File: src/rtl/amx_sym_tx_if.sv
// Byte-in / 6-bit-symbol-out handshake bundle for amx_sym_tx.
// master: the packer itself; slave: byte source plus symbol sink.
interface amx_sym_tx_if;
  logic [7:0] byte_in;
  logic       byte_valid;
  logic       byte_ready;
  logic       flush;
  logic [5:0] sym_out;
  logic       sym_valid;
  logic       sym_ready;
  logic       busy;

  modport master (
    input  byte_in, byte_valid, flush, sym_ready,
    output byte_ready, sym_out, sym_valid, busy
  );

  modport slave (
    output byte_in, byte_valid, flush, sym_ready,
    input  byte_ready, sym_out, sym_valid, busy
  );
endinterface

File: src/rtl/amx_sym_tx.sv
// AMX symbol-link transmitter: byte FIFO, 3-byte gather, MSB-first 4x6-bit symbol emit.
// Define AMX_TX_SYNC_EN to prefix every group with a SYNC_SYM frame header.
module amx_sym_tx #(
  parameter int unsigned FIFO_DEPTH = 4,
  parameter logic [5:0]  SYNC_SYM   = 6'h3F,
  parameter logic [5:0]  IDLE_SYM   = 6'h00
) (
  input logic          clk,
  input logic          rst,
  amx_sym_tx_if.master bus
);

  localparam int unsigned AW = $clog2(FIFO_DEPTH);
  typedef logic [AW-1:0] ptr_t;
  typedef logic [AW:0]   cnt_t;

`ifdef AMX_TX_SYNC_EN
  typedef enum logic [1:0] {StGather, StEmit, StSync} state_e;
`else
  typedef enum logic [1:0] {StGather, StEmit} state_e;
  logic [5:0] unused_sync;
  assign unused_sync = SYNC_SYM;
`endif

  logic [7:0] mem_q [FIFO_DEPTH];
  ptr_t       wr_ptr_q, wr_ptr_d, rd_ptr_q, rd_ptr_d;
  cnt_t       cnt_q, cnt_d;
  state_e     state_q, state_d;
  logic [23:0] g_q, g_d;
  logic [1:0] gcnt_q, gcnt_d;
  logic [1:0] idx_q, idx_d;
  logic       flush_pend_q, flush_pend_d;
  logic [5:0] sym_out_q, sym_out_d;
  logic       sym_valid_q, sym_valid_d;

  logic       full, empty, push, pop, grp_done, flush_clr;
  logic [7:0] rd_byte;

  assign full    = (cnt_q == cnt_t'(FIFO_DEPTH));
  assign empty   = (cnt_q == '0);
  assign push    = bus.byte_valid & ~full;
  assign rd_byte = mem_q[rd_ptr_q];

  always_comb begin
    state_d      = state_q;
    g_d          = g_q;
    gcnt_d       = gcnt_q;
    idx_d        = idx_q;
    wr_ptr_d     = wr_ptr_q;
    rd_ptr_d     = rd_ptr_q;
    cnt_d        = cnt_q;
    pop          = 1'b0;
    grp_done     = 1'b0;
    flush_clr    = 1'b0;
    flush_pend_d = flush_pend_q;
    sym_out_d    = IDLE_SYM;
    sym_valid_d  = 1'b0;

    unique case (state_q)
      StGather: begin
        if (!empty) begin
          pop = 1'b1;
          // First byte clears the low bytes so a flush pads with zeros for free.
          case (gcnt_q)
            2'd0:    g_d = {rd_byte, 16'h0000};
            2'd1:    g_d[15:8] = rd_byte;
            default: g_d[7:0] = rd_byte;
          endcase
          if (gcnt_q == 2'd2) grp_done = 1'b1;
          else                gcnt_d = gcnt_q + 2'd1;
        end else if (flush_pend_q) begin
          flush_clr = 1'b1;
          if (gcnt_q != 2'd0) grp_done = 1'b1;
        end
      end
      StEmit: begin
        if (bus.sym_ready) begin
          if (idx_q == 2'd3) state_d = StGather;
          else               idx_d = idx_q + 2'd1;
        end
      end
`ifdef AMX_TX_SYNC_EN
      StSync: begin
        if (bus.sym_ready) state_d = StEmit;
      end
`endif
      default: state_d = StGather;
    endcase

    if (grp_done) begin
      gcnt_d = 2'd0;
      idx_d  = 2'd0;
`ifdef AMX_TX_SYNC_EN
      state_d = StSync;
`else
      state_d = StEmit;
`endif
    end

    if (push) wr_ptr_d = wr_ptr_q + ptr_t'(1);
    if (pop)  rd_ptr_d = rd_ptr_q + ptr_t'(1);
    case ({push, pop})
      2'b10:   cnt_d = cnt_q + cnt_t'(1);
      2'b01:   cnt_d = cnt_q - cnt_t'(1);
      default: cnt_d = cnt_q;
    endcase

    flush_pend_d = (flush_pend_q & ~flush_clr) | bus.flush;

    // Outputs are registered, so they are decoded from next-state values.
    sym_valid_d = (state_d != StGather);
    if (state_d == StEmit) begin
      unique case (idx_d)
        2'd0: sym_out_d = g_d[23:18];
        2'd1: sym_out_d = g_d[17:12];
        2'd2: sym_out_d = g_d[11:6];
        2'd3: sym_out_d = g_d[5:0];
      endcase
    end
`ifdef AMX_TX_SYNC_EN
    if (state_d == StSync) sym_out_d = SYNC_SYM;
`endif
  end

  always_ff @(posedge clk) begin
    if (rst) begin
      wr_ptr_q     <= '0;
      rd_ptr_q     <= '0;
      cnt_q        <= '0;
      state_q      <= StGather;
      g_q          <= '0;
      gcnt_q       <= 2'd0;
      idx_q        <= 2'd0;
      flush_pend_q <= 1'b0;
      sym_out_q    <= IDLE_SYM;
      sym_valid_q  <= 1'b0;
    end else begin
      if (push) mem_q[wr_ptr_q] <= bus.byte_in;
      wr_ptr_q     <= wr_ptr_d;
      rd_ptr_q     <= rd_ptr_d;
      cnt_q        <= cnt_d;
      state_q      <= state_d;
      g_q          <= g_d;
      gcnt_q       <= gcnt_d;
      idx_q        <= idx_d;
      flush_pend_q <= flush_pend_d;
      sym_out_q    <= sym_out_d;
      sym_valid_q  <= sym_valid_d;
    end
  end

  assign bus.byte_ready = ~full;
  assign bus.sym_out    = sym_out_q;
  assign bus.sym_valid  = sym_valid_q;
  assign bus.busy       = ~empty | (gcnt_q != 2'd0) | (state_q != StGather) | flush_pend_q;

endmodule

File: src/flat_wrapper.sv
// flat-port wrapper written by rule: the top's interface ports become plain ports
module amx_sym_tx_flat 
#(
  parameter int unsigned FIFO_DEPTH = 4,
  parameter logic [5:0]  SYNC_SYM   = 6'h3F,
  parameter logic [5:0]  IDLE_SYM   = 6'h00
)
  (clk, rst, bus_byte_in, bus_byte_valid, bus_flush, bus_sym_ready, bus_byte_ready, bus_sym_out, bus_sym_valid, bus_busy);
  amx_sym_tx_if bus_i ();
  input logic clk;
  input logic rst;
  input wire logic [$bits(bus_i.byte_in)-1:0] bus_byte_in;
  input wire logic [$bits(bus_i.byte_valid)-1:0] bus_byte_valid;
  input wire logic [$bits(bus_i.flush)-1:0] bus_flush;
  input wire logic [$bits(bus_i.sym_ready)-1:0] bus_sym_ready;
  output wire logic [$bits(bus_i.byte_ready)-1:0] bus_byte_ready;
  output wire logic [$bits(bus_i.sym_out)-1:0] bus_sym_out;
  output wire logic [$bits(bus_i.sym_valid)-1:0] bus_sym_valid;
  output wire logic [$bits(bus_i.busy)-1:0] bus_busy;
  assign bus_i.byte_in = bus_byte_in;
  assign bus_i.byte_valid = bus_byte_valid;
  assign bus_i.flush = bus_flush;
  assign bus_i.sym_ready = bus_sym_ready;
  assign bus_byte_ready = bus_i.byte_ready;
  assign bus_sym_out = bus_i.sym_out;
  assign bus_sym_valid = bus_i.sym_valid;
  assign bus_busy = bus_i.busy;
  amx_sym_tx #(.FIFO_DEPTH(FIFO_DEPTH), .SYNC_SYM(SYNC_SYM), .IDLE_SYM(IDLE_SYM)) u_core (.clk(clk), .rst(rst), .bus(bus_i));
endmodule
File: config.mk
export PLATFORM = asap7
export DESIGN_NAME = amx_sym_tx_flat
export DESIGN_NICKNAME = d
export VERILOG_FILES = /design/src/rtl/amx_sym_tx_if.sv /design/src/rtl/amx_sym_tx.sv /design/src/flat_wrapper.sv
export SDC_FILE = /design/constraint.sdc
export NUM_CORES = 1
export LEC_CHECK = 0
export ABC_AREA = 0
export BUFFER_PORTS_ARGS = -buffer_cell BUFx2_ASAP7_75t_R
export CAP_MARGIN = 0
export CORE_ASPECT_RATIO = 0.75
export CORE_UTILIZATION = 30
export CORNER = BC
export DETAILED_ROUTE_END_ITERATION = 10
export PLACE_DENSITY_LB_ADDON = 0.2
export REMOVE_ABC_BUFFERS = 1
export SETUP_SLACK_MARGIN = 50.0
export SLEW_MARGIN = 10
export SYNTH_ARGS = -nofsm -noshare
export SYNTH_HDL_FRONTEND = slang
export SYNTH_SLANG_ARGS = --single-unit
File: constraint.sdc
# times in ps, capacitances in fF
create_clock -name clk -period 270 [get_ports clk]
set_clock_uncertainty 10 [all_clocks]
set_input_delay 54 -clock clk [delete_from_list [all_inputs] [get_ports clk]]
set_output_delay 54 -clock clk [all_outputs]
set_load 1 [all_outputs]
; ---- Word level (Yosys, flattened, before mapping)
; Memory sizes are Yosys's and may differ from the RTL's. A register that Yosys moved wholly into a read port is not among the register bits.
; Cells that the tools add are included.
[word_totals]
ff_bits = 45
latchBits = 0
mem_bits_rw = 32
mem_bits_ro = 0
in_bits = 13
output_inout_bits = 9
memories = 1
[classes]
addsub = 6
n_mul = 0
div = 0
n_lt_le_gt_ge = 0
eq_ne = 11
n_shift = 0
muxes = 30
bitwise = 11
n_reduce_logical = 11
[memory_table]
columns = name, words, word_bits, rd, rd_clocked_by_memory_dff, wr, line
row1 = u_core.mem_q, 4, 8, 1, 1, 1, amx_sym_tx.sv:25  ; logic [7:0] mem_q [FIFO_DEPTH];
[ops]
columns = op, n
row1 = $mux W24, 2
row2 = $pmux W8 S2, 2
row3 = $pmux W6 S4, 1
row4 = $mux W2, 9
row5 = $mux W1, 13
row6 = $eq A2 B1 Y1 const B, 5
row7 = $eq A2 B2 Y1 const B, 5
row8 = $add A2 B1 Y2 const B, 4
row9 = $mux W8, 1
row10 = $reduce_bool A2 Y1, 4
row11 = $logic_not A2 Y1, 3
row12 = $pmux W3 S2, 1
row13 = $not A1 Y1, 5
row14 = $or A1 B1 Y1, 4
row15 = $pmux W2 S2, 1
row16 = $reduce_or A2 Y1, 2
row17 = $add A3 B1 Y3 const B, 1
row18 = $eq A3 B3 Y1 const B, 1
row19 = $logic_not A3 Y1, 1
row20 = $reduce_and A3 Y1, 1
row21 = $sub A3 B1 Y3 const B, 1
row22 = $and A1 B1 Y1, 2

; ---- Logic depth before layout (Yosys ltp)
; Gate-level depths: netlist of the first run.
[depth]
word_depth = 9
depth_mapped = 9

; ---- Worst setup path before layout of the first run
; OpenSTA, ideal clock, no wires.
[synth_path]
path_type = flip-flop to flip-flop
startpoint = register u_core.cnt_q[2]
endpoint = register u_core.sym_out_q[1], in the netlist u_core.bus.sym_out[1]
setup_ps = 15.0
arrival_ps = 186.6
path_slack_ps = 58.4
stages_incl_launch_ff = 8
n_path_buf = 1
synth_period_minus_slack_ps = 211.6
path_cell_list = DFFHQNx1 BUFx6f AND3x4 NAND2x2 AOI221x1 AOI211x1 AO222x2 OA21x2
[synth_via]
elab_chain_len = 7
word_cells_on_any_way = 15
classes_between = eq/ne: 4 / mux: 7 / bitwise: 1 / reduce/logical: 3
[synth_lines]
columns = element, line
row1 = from (decl), amx_sym_tx.sv:27  ; cnt_t cnt_q, cnt_d;
row2 = from (signal assigned), amx_sym_tx.sv:141  ; cnt_q <= cnt_d;
row3 = $logic_not A3 Y1 *, amx_sym_tx.sv:40  ; assign empty = (cnt_q == '0);
row4 = branches (longest 6 deep; another with $pmux W6 S4), -
row5 = to (signal assigned), amx_sym_tx.sv:147  ; sym_out_q <= sym_out_d;
row6 = to (decl), amx_sym_tx.sv:33  ; logic [5:0] sym_out_q, sym_out_d;
; Mark *: on every way between the ends.
; A chain may end at the register's enable or synchronous reset.

; ---- Worst setup path after layout of the first run
[layout_path]
startpoint = register u_core.cnt_q[0]
endpoint = output bus_busy
[layout_via]
elab_chain_len = 5
[layout_lines]
columns = element, line
row1 = $logic_not A3 Y1, amx_sym_tx.sv:40
row2 = $not A1 Y1, amx_sym_tx.sv:155  ; assign bus.busy = ~empty | (gcnt_q != 2'd0) | (state_q != StGather) | flush_pend_q;
row3 = $or A1 B1 Y1 (3 in series), amx_sym_tx.sv:155
row4 = to (decl), flat_wrapper.sv:19  ; output wire logic [$bits(bus_i.busy)-1:0] bus_busy;
; No other way between the ends.

==> metrics, run 1 <==
setup slack, reg-to-reg around 49 ps; Synth Flop Type DFFHQNx1; Worst Max-Slew Pin Slew 76.86 ps; post-synthesis sequential area ratio a little over two fifths; syn_area_per_cell 0.1359 sq um; Slew Viols, Final 0; # H-tree levels 3; crit-path max FO 5; setup TNS 0 ps; GP Congestion 0.5252; RSZ-0062 raised after global routing true; final worst path period need 224.3 ps; Starting Density between 30% and 40%; IO buf count 21; hold_buf cts 0; HP Class in2reg; vias per inst ~6.4; area leader, netlist DFFHQNx1; Layout Area Growth over Synthesis 11.63%; startpoint class of the critical path flop; # fillers 760; Final Cell Area ~58 sq um; first-pass GRT wire length 1477 um; Worst Setup EP bus_busy; TritonRoute pass-1 iters 3; Inserted Clock Buffers 9; # setup viols final 0; Critical Path Start u_core.cnt_q[0]$_SDFFE_PP0P_; Crit. End Element primary output; antenna-violating nets left 0; placed cell area between 50 and 60 sq um; Reg-to-Reg End u_core.bus.sym_out[5]$_SDFF_PP0_; Critical Setup Path Class reg2out; Vias 3190; DP Wirelength roughly 650 um; die width about 17 um; CTS tree done; ys async rst share 0%; row cnt a little over 40; share of cells above drive strength 1 37.17%; drt total wl 928 um; Max Clk Rate 4458 MHz; Critical Path AT approximately 160 ps; DR WL/cell about 1.9 um; Worst EP required a little over 200 ps; Clock Path Buffers 2; DR iter-0 viols 66; status finished clean; clock latency on the worst-skew pair around 47 ps; Slew HR 75.98%; post-synthesis register bit count slightly below 80; top cells by area, synth DFFHQNx1, NOR2x1, AND2x2, NAND2x1, AO21x1; reg2reg start u_core.cnt_q[0]$_SDFFE_PP0P_; final period utilization around 83%; die span in y about 13 um; IO Count 22; vias in the first global route 3009; Lkg Pwr 36.27 nW; fin nets roughly 430; Synth Warn # 1; Post-route DRC 0; footprint of the multi-input gates between 20 and 30 sq um; Ant. Diodes 0; final hold vios 0; max-cap violation count 0; Core Box Area between 150 and 200 sq um; share of the synthesized area in the top cell type a little over two fifths; Tot GR Track Use a little over 5%; worst vdd ir roughly 7900 uV; R2R depth 7; total gr overflow 0; register area between 20 and 25 sq um; clock slew at reported path FFs roughly 18 ps; clock root buffer BUFx4; post-synthesis cell type count 39; Power Dens Cells about 33000 nW/um^2; Die Area 229.1 sq um; Syn Std Cell Area just over 50 sq um; Mapped Cells 380; largest net degree at the start of global routing 33; clock sinks a little under 80
## metrics by stage
stage          hold slack, ps  cells  utilization (%)  worst slack, ps  total power [mW]
3_3_place_gp            34.99    469            32.37            33.98             1.556
5_1_grt                 6.573    499            34.43            39.03             1.972
2_1_floorplan           33.20    357                -            18.25             1.435
3_5_place_dp            34.75    469            32.37            30.31             1.556
6_report                9.931    499            34.43            45.69             1.899
4_1_cts                 7.483    495            34.15            40.11             1.889
## timing repair
| item | in CTS | in global routing |
|---|---|---|
| pin swaps | 2 | 2 |
| setup buffers | 11 | 4 |
| cloned | 0 | 0 |
| endpoints found under the setup margin | 8 | 3 |
| gates resized for setup | 6 | 3 |
## flip-flops by register name (all words and copies together), names as in the netlist, named ones only
register,cells
u_core.bus.sym_out,6
u_core.mem_q,32
u_core.gcnt_q,2
u_core.cnt_q,3
u_core.g_q,24
u_core.flush_pend_q,1
u_core.wr_ptr_q,2
u_core.state_q,1
u_core.idx_q,2
u_core.rd_ptr_q,2
## cell type report
| class | instances | share of cell area, % |
|---|---|---|
| Timing Repair Buffer | 45 | 6.426 |
| Multi-Input combinational cell | 247 | 44.80 |
| Tap cell | 82 | 4.149 |
| Clock buffer | 13 | 2.732 |
| Sequential cell | 77 | 39.06 |
| Clock inverter | 2 | 0.3036 |
| Inverter | 33 | 2.530 |
## cell families (layout without fill, tap and decap cells)
| family | after synthesis | in the layout | share of synthesized area [%] |
|---|---|---|---|
| AND/OR/NAND/NOR | 136 | 136 | 24.32 |
| AO/OA/AOI/OAI | 105 | 105 | 23.33 |
| flip-flops | 77 | 77 | 43.49 |
| buffers and inverters | 56 | 93 | 7.004 |
| XOR/XNOR | 6 | 6 | 1.864 |
## power by group
part           switching (mW)  total, mW  internal (mW)
clock                   0.150      0.298          0.148
sequential             0.0756      0.719          0.644
combinational           0.442      0.882          0.440
## cell usage in the layout, fill, tap and decap left out, drive strengths merged, types with 2 or more instances in the layout
cell	netlist	layout
NOR2	40	40
XNOR2	5	5
AND3	11	11
OAI21	2	2
OAI22	16	16
INV	33	35
OA22	3	3
AOI21	8	8
AO22	4	4
DFFHQN	77	77
OR3	10	10
NAND2	34	34
AND2	33	33
AND4	4	4
OA21	17	17
AO222	2	2
OA211	17	17
BUF	23	58
AO21	31	31
## worst min path at each step
stage                                  from                             end  slack (ps)  cells past startpoint
6_report                          bus_flush  u_core.flush_pend_q$_SDFF_PP0_          10                      2
3_5_place_dp      u_core.g_q[17]$_SDFF_PP0_       u_core.g_q[17]$_SDFF_PP0_          35                      2
5_1_grt                           bus_flush  u_core.flush_pend_q$_SDFF_PP0_           7                      2
4_1_cts                           bus_flush  u_core.flush_pend_q$_SDFF_PP0_           7                      2
2_1_floorplan     u_core.g_q[17]$_SDFF_PP0_       u_core.g_q[17]$_SDFF_PP0_          33                      2
3_3_place_gp   u_core.mem_q[3][1]$_DFFE_PP_    u_core.mem_q[3][1]$_DFFE_PP_          35                      2
## critical path, cell delays in order, from the launching register on
cell and delay, ps:
DFFHQNx2 49, AND3x4 25, AND3x1 19, INVx1 6, BUFx3 13
## synth_stat cells, drive strengths merged (2+ instances only)
cell type,number
AOI21,8
AO222,2
NAND2,34
OA21,17
AND2,33
OA211,17
AND3,11
AO22,4
DFFHQN,77
OA22,3
INV,33
XNOR2,5
AND4,4
OAI22,16
BUF,23
OR3,10
AO21,31
OAI21,2
NOR2,40
## metal layers
| layer | vias up | wire length [um] | share of wire (%) | GRT usage (%) |
|---|---|---|---|---|
| M7 | - | 0 | 0 | 0 |
| M6 | 0 | 0 | 0 | 0 |
| M5 | 0 | 18 | 1.9 | 1.323 |
| M4 | 22 | 45 | 4.8 | 1.928 |
| M3 | 82 | 402 | 43 | 8.809 |
| M2 | 1743 | 461 | 50 | 12.92 |
| M1 | 1343 | - | - | - |
Note: power is estimated with default switching activity, not from simulation.
==> run 2: changes to the inputs <==
==> constraint.sdc (replaced) <==
# times in ps, capacitances in fF
create_clock -name clk -period 190 [get_ports clk]
set_clock_uncertainty 10 [all_clocks]
set_input_delay 38 -clock clk [delete_from_list [all_inputs] [get_ports clk]]
set_output_delay 38 -clock clk [all_outputs]
set_load 1 [all_outputs]
==> metrics, run 2 (synthesized netlist as in run 1, its figures left out) <==
status finished with violations; failing checks setup timing; setup TNS -839.0 ps (-839.0 ps); DR iter-0 viols 71 (+7.6%); # fillers 826 (+8.7%); M3 wire len 480 um (+19%); Int Pwr 2.026 mW (+65%); wire length on M2 551 um (+20%); CP delay by family, top buffers and inverters; CTS tree done; Worst path max stage delay 42 ps (-7 ps); max FFs per register 32 (unchanged); RSZ-0062 raised after global routing true; vias per inst 6.429 (+0.57%); Post-route DRC 0 (unchanged); row cnt 41 (unchanged); Max Clk Rate 4498 MHz; die span in y 13.36 um (unchanged); Biggest register u_core.mem_q; DR WL/cell 1.987 um (+6.9%); # H-tree levels 3 (unchanged); Critical Path AT 174 ps (+14 ps); Core Box Area 167.4 sq um (unchanged); part of the power in registers 33.4% (-4.5 points); footprint of the multi-input gates 28.58 sq um (+11%); switch share 35.32% (+0.15 points); clock slew at reported path FFs 17 ps (about the same); final worst path period need roughly 220 ps; leading cell type in the layout, fill and taps excluded DFFHQNx1; Worst Max-Slew Pin Slew 59.92 ps (-16.94 ps); R2R depth 8 (+1); IO Count 22 (unchanged); IO buf count 21 (unchanged); Inserted Clock Buffers 9 (unchanged); clock share of power 12.3% (-3.4 points); final period utilization 117.0%; Die Area 229.1 sq um (unchanged); Critical Setup Path Class reg2out; max-cap violation count 0 (unchanged); clock sinks 77 (unchanged); Buf+Inv Stages, Crit Path 4 (+2); vias in the first global route 3270 (+8.7%); # setup viols final 53 (+53); worst vdd ir 10590 uV (+34%); wire length on M4 59 um (+31%); share of cells above drive strength 1 52.41% (+15 points); Ant. Diodes 0 (unchanged); clock latency on the worst-skew pair 48 ps (+2 ps); antenna-violating nets left 0 (unchanged); Worst EP required 142 ps (-64 ps); Slew Viols, Final 0 (unchanged); Power Dens Cells 46690 nW/um^2 (+42%); placed cell area 57.65 sq um (+6.4%); Combinational Power Share 54.3% (+7.9 points); startpoint class of the critical path flop; register area 22.47 sq um (-0.19%); Tot GR Track Use 5.927% (+0.85 points); DP Wirelength 687.1 um (+6.1%); Slew HR 81.27% (+5.3 points); Clock Path Buffers 2 (unchanged); first-pass GRT wire length 1675 um (+13%); Vias 3594 (+13%); Stages on worst setup path 6 (+2); fin nets 485 (+14%); most used cell along the critical path BUFx3; final hold vios 0 (unchanged); clock root buffer BUFx4; total gr overflow 0 (unchanged); most frequent cells in the layout DFFHQNx1, BUFx3, INVx1; GP Congestion 0.5481 (+4.4%); Layout Area Growth over Synthesis 29.99%; Starting Density 30.85% (unchanged); Slowest cell on crit path DFFHQNx1; Lkg Pwr 48.09 nW (+33%); crit-path max FO 2 (-3); Final WS setup -32.33 ps (-78.02 ps); HP Class in2reg; Final Cell Area 67.11 sq um (+16%); crit-path cells BUFx3 -> AND3x4 -> BUFx6f -> AND3x1 -> INVx1 -> BUFx3; largest net degree at the start of global routing 33 (unchanged); Crit. End Element primary output; NetSw 1.107 mW (+66%); Hold Crit Depth 3 (+1); TritonRoute pass-1 iters 3 (unchanged); die width 17.15 um (unchanged); drt total wl 1111 um (+20%)
-- run 2: worst min-delay path: stages --
cell and delay, ps:
BUFx2 10, BUFx2 12, OA21x2 15
-- run 2: cell type report --
cell class / instances / share of cell area (%)
Inverter: 33 / 2.259
Multi-Input combinational cell: 249 / 42.58
Tap cell: 82 / 3.563
Clock inverter: 3 / 0.3259
Clock buffer: 13 / 1.999
Sequential cell: 77 / 33.48
Timing Repair Buffer: 102 / 15.79
-- run 2: power by group through the flow --
stage | Sequential, mW | Combinational (mW) | Clock (mW)
after floorplan | 1.08 | 0.961 | 0
after global placement | 1.04 | 1.35 | 0
after detailed placement | 1.04 | 1.35 | 0
after CTS | 1.03 | 1.63 | 0.391
after global routing | 1.06 | 1.77 | 0.409
final | 1.05 | 1.70 | 0.385
-- run 2: what timing repair did --
item	CTS	global route
gates resized for setup	71	32
hold buffers	9	0
hold endpoints to repair	33	0
setup endpoints to repair	85	86
gates cloned	4	2
pin swaps	43	26
setup buffers	18	6
-- run 2: final timing paths --
path | startpoint | to | slack, ps
setup / recovery | u_core.gcnt_q[0]$_SDFFE_PP0P_ | bus_busy | -32
hold / removal | bus_flush | u_core.flush_pend_q$_SDFF_PP0_ | 5
setup reg to reg | u_core.cnt_q[1]$_SDFFE_PP0P_ | u_core.bus.sym_out[3]$_SDFF_PP0_ | -25
hold reg to reg | u_core.g_q[6]$_SDFF_PP0_ | u_core.g_q[6]$_SDFF_PP0_ | 35
-- run 2: layer usage --
layer / GRT usage, % / vias up / part of all wire [%]
M7: 0 / - / 0
M6: 0 / 0 / 0
M5: 1.448 / 0 / 1.7
M4: 2.351 / 21 / 5.3
M3: 10.15 / 111 / 43
M2: 15.22 / 1998 / 50
M1: - / 1464 / -
-- run 2: metrics by stage --
step,worst slack (ps),util (%),power (mW),hold slack [ps],std cells
2_1_floorplan,-61.75,-,2.040,24.37,357
3_3_place_gp,-19.30,34.44,2.392,34.94,504
3_5_place_dp,-24.15,34.44,2.392,34.92,504
4_1_cts,-33.12,38.87,3.050,3.711,551
5_1_grt,-38.53,40.10,3.235,1.735,559
6_report,-32.33,40.10,3.133,5.057,559
==> run 3: changes to the inputs <==
--- a/config.mk
+++ b/config.mk
@@ -8,7 +8,7 @@
 export ABC_AREA = 0
 export BUFFER_PORTS_ARGS = -buffer_cell BUFx2_ASAP7_75t_R
 export CAP_MARGIN = 0
-export CORE_ASPECT_RATIO = 0.75
+export CORE_ASPECT_RATIO = 0.5
 export CORE_UTILIZATION = 30
 export CORNER = BC
 export DETAILED_ROUTE_END_ITERATION = 10
==> metrics, run 3 (synthesized netlist as in run 1, its figures left out) <==
status finished with violations; failing checks setup timing; crit-path max FO 2 (unchanged); CTS tree done; clock sinks 77 (unchanged); row cnt 34 (-17%); GP Congestion 0.5337 (-2.6%); die width 20.55 um (+20%); Starting Density 30.36% (-0.48 points); HP Class in2reg; final period utilization 116.2% (-0.85 points); antenna-violating nets left 0 (unchanged); Placed Instances 494 (-2.0%); Final WS setup -30.71 ps (+1.619 ps); Max Clk Rate 4531 MHz (+0.73%); Biggest register u_core.mem_q; drt total wl 1068 um (-3.9%); # setup viols final 58 (+9.4%); Worst EP required 142 ps (about the same); IO buf count 21 (unchanged); vias in the first global route 3228 (-1.3%); Critical Path AT 173 ps (-2 ps); die span in y 11.28 um (-16%); Worst Max-Slew Pin Slew 52.36 ps (-7.559 ps); Post-route DRC 0 (unchanged); clock latency on the worst-skew pair 49 ps (about the same); fin nets 490 (+1.0%); wire length on M2 513 um (-6.9%); Layout Area Growth over Synthesis 32.84%; Die Area 231.7 sq um (+1.2%); Lkg Pwr 49.85 nW (+3.7%); Critical Setup Path Class reg2out; Crit. End Element primary output; M3 wire len 495 um (+3.1%); wire length on M4 43 um (-27%); DR WL/cell 1.942 um (-2.3%); # H-tree levels 3 (unchanged); Slew HR 83.64% (+2.4 points); final worst path period need 220.7 ps (-1.619 ps); most frequent cells in the layout DFFHQNx1, BUFx3, BUFx6f; IO Count 22 (unchanged); max-cap violation count 0 (unchanged); total gr overflow 0 (unchanged); max FFs per register 32 (unchanged); largest net degree at the start of global routing 31 (-6.1%); TritonRoute pass-1 iters 4 (+1); Ant. Diodes 0 (unchanged); first-pass GRT wire length 1637 um (-2.3%); Post-Layout Cell Count 550 (-1.6%); startpoint class of the critical path flop; Clock Path Buffers 2 (unchanged); clock root buffer BUFx4; final hold vios 0 (unchanged); DP Wirelength 666.9 um (-2.9%); post-layout util 40.34% (+0.24 points); Fin Hold WS 5.176 ps (+0.1189 ps); Inserted Clock Buffers 9 (unchanged); clock slew at reported path FFs 20 ps (+3 ps); worst vdd ir 11530 uV (+8.8%); DR iter-0 viols 107 (+51%); Core Box Area 170.0 sq um (+1.6%); RSZ-0062 raised after global routing true; Power Dens Cells 49580 nW/um^2 (+6.2%); Tot GR Track Use 5.704% (-0.22 points); vias per inst 6.480 (+0.79%); Slew Viols, Final 0 (unchanged); DR top layer M5; leading cell type in the layout, fill and taps excluded DFFHQNx1; total power draw 3.401 mW (+8.5%); share of cells above drive strength 1 51.45% (-0.96 points); Vias 3564 (-0.83%)
-- run 3: changes by cell type in the layout (fill, tap and decap cells not counted), moves of 2 or more --
cell | before | now
NAND2x2 | 15 | 9
INVx3 | 3 | 1
NAND2x1 | 21 | 27
BUFx6f | 27 | 33
NOR2x2 | 21 | 23
BUFx4f | 5 | 0
NOR2x1 | 19 | 17
BUFx24 | 0 | 3
-- run 3: final timing paths --
kind	startpoint	end	slack, ps	cells past startpoint
setup reg to reg	u_core.cnt_q[0]$_SDFFE_PP0P_	u_core.bus.sym_out[1]$_SDFF_PP0_	-23	8
setup / recovery	u_core.gcnt_q[0]$_SDFFE_PP0P_	bus_busy	-31	6
hold / removal	bus_flush	u_core.flush_pend_q$_SDFF_PP0_	5	3
hold reg to reg	u_core.g_q[13]$_SDFF_PP0_	u_core.g_q[13]$_SDFF_PP0_	35	2
-- run 3: worst max-delay path: stages, from the launching register on --
cell	delay, ps
DFFHQNx1	42
BUFx3	16
AND3x4	19
BUFx6f	12
AND3x1	17
INVx1	6
BUFx3	12
-- run 3: layout make-up --
type / instances / area, sq um
Tap cell: 68 / 1.983
Multi-Input combinational cell: 249 / 28.47
Clock inverter: 3 / 0.5103
Sequential cell: 77 / 22.45
Fill cell: 828 / 101.4
Inverter: 33 / 1.545
Clock buffer: 13 / 2.304
Timing Repair Buffer: 107 / 11.31
-- run 3: where the power goes --
| part | internal (mW) | leakage [nW] | total, mW | switching, mW |
|---|---|---|---|---|
| registers | 0.910 | 12.1 | 1.04 | 0.129 |
| clock network | 0.342 | 2.34 | 0.588 | 0.246 |
| logic | 1.01 | 35.4 | 1.77 | 0.766 |
-- run 3: timing repair --
| item | CTS | global route |
|---|---|---|
| gates resized for setup | 63 | 43 |
| endpoints found under the hold margin | 33 | 0 |
| setup endpoints to repair | 85 | 85 |
| hold buffers | 9 | 0 |
| cloned | 4 | 2 |
| pin swaps | 31 | 18 |
| setup buffers | 22 | 3 |
-- run 3: layer usage --
metal | vias to the layer above | global-route usage, %
M3 | 107 | 10.80
M5 | 0 | 1.105
M4 | 19 | 1.612
M6 | 0 | 0
M1 | 1474 | -
M2 | 1964 | 14.18
M7 | - | 0
-- run 3: metrics by stage --
| stage | setup WS, ps | area, sq um | TNS (ps) |
|---|---|---|---|
| finish | -30.71 | 68.58 | -836.0 |
| global route | -36.94 | 68.58 | -1111 |
| CTS | -31.37 | 65.96 | -648.2 |
| detailed placement | -21.41 | 57.77 | -463.0 |
| global placement | -18.76 | 57.77 | -451.2 |
| floorplan | -61.75 | 49.47 | -1818 |
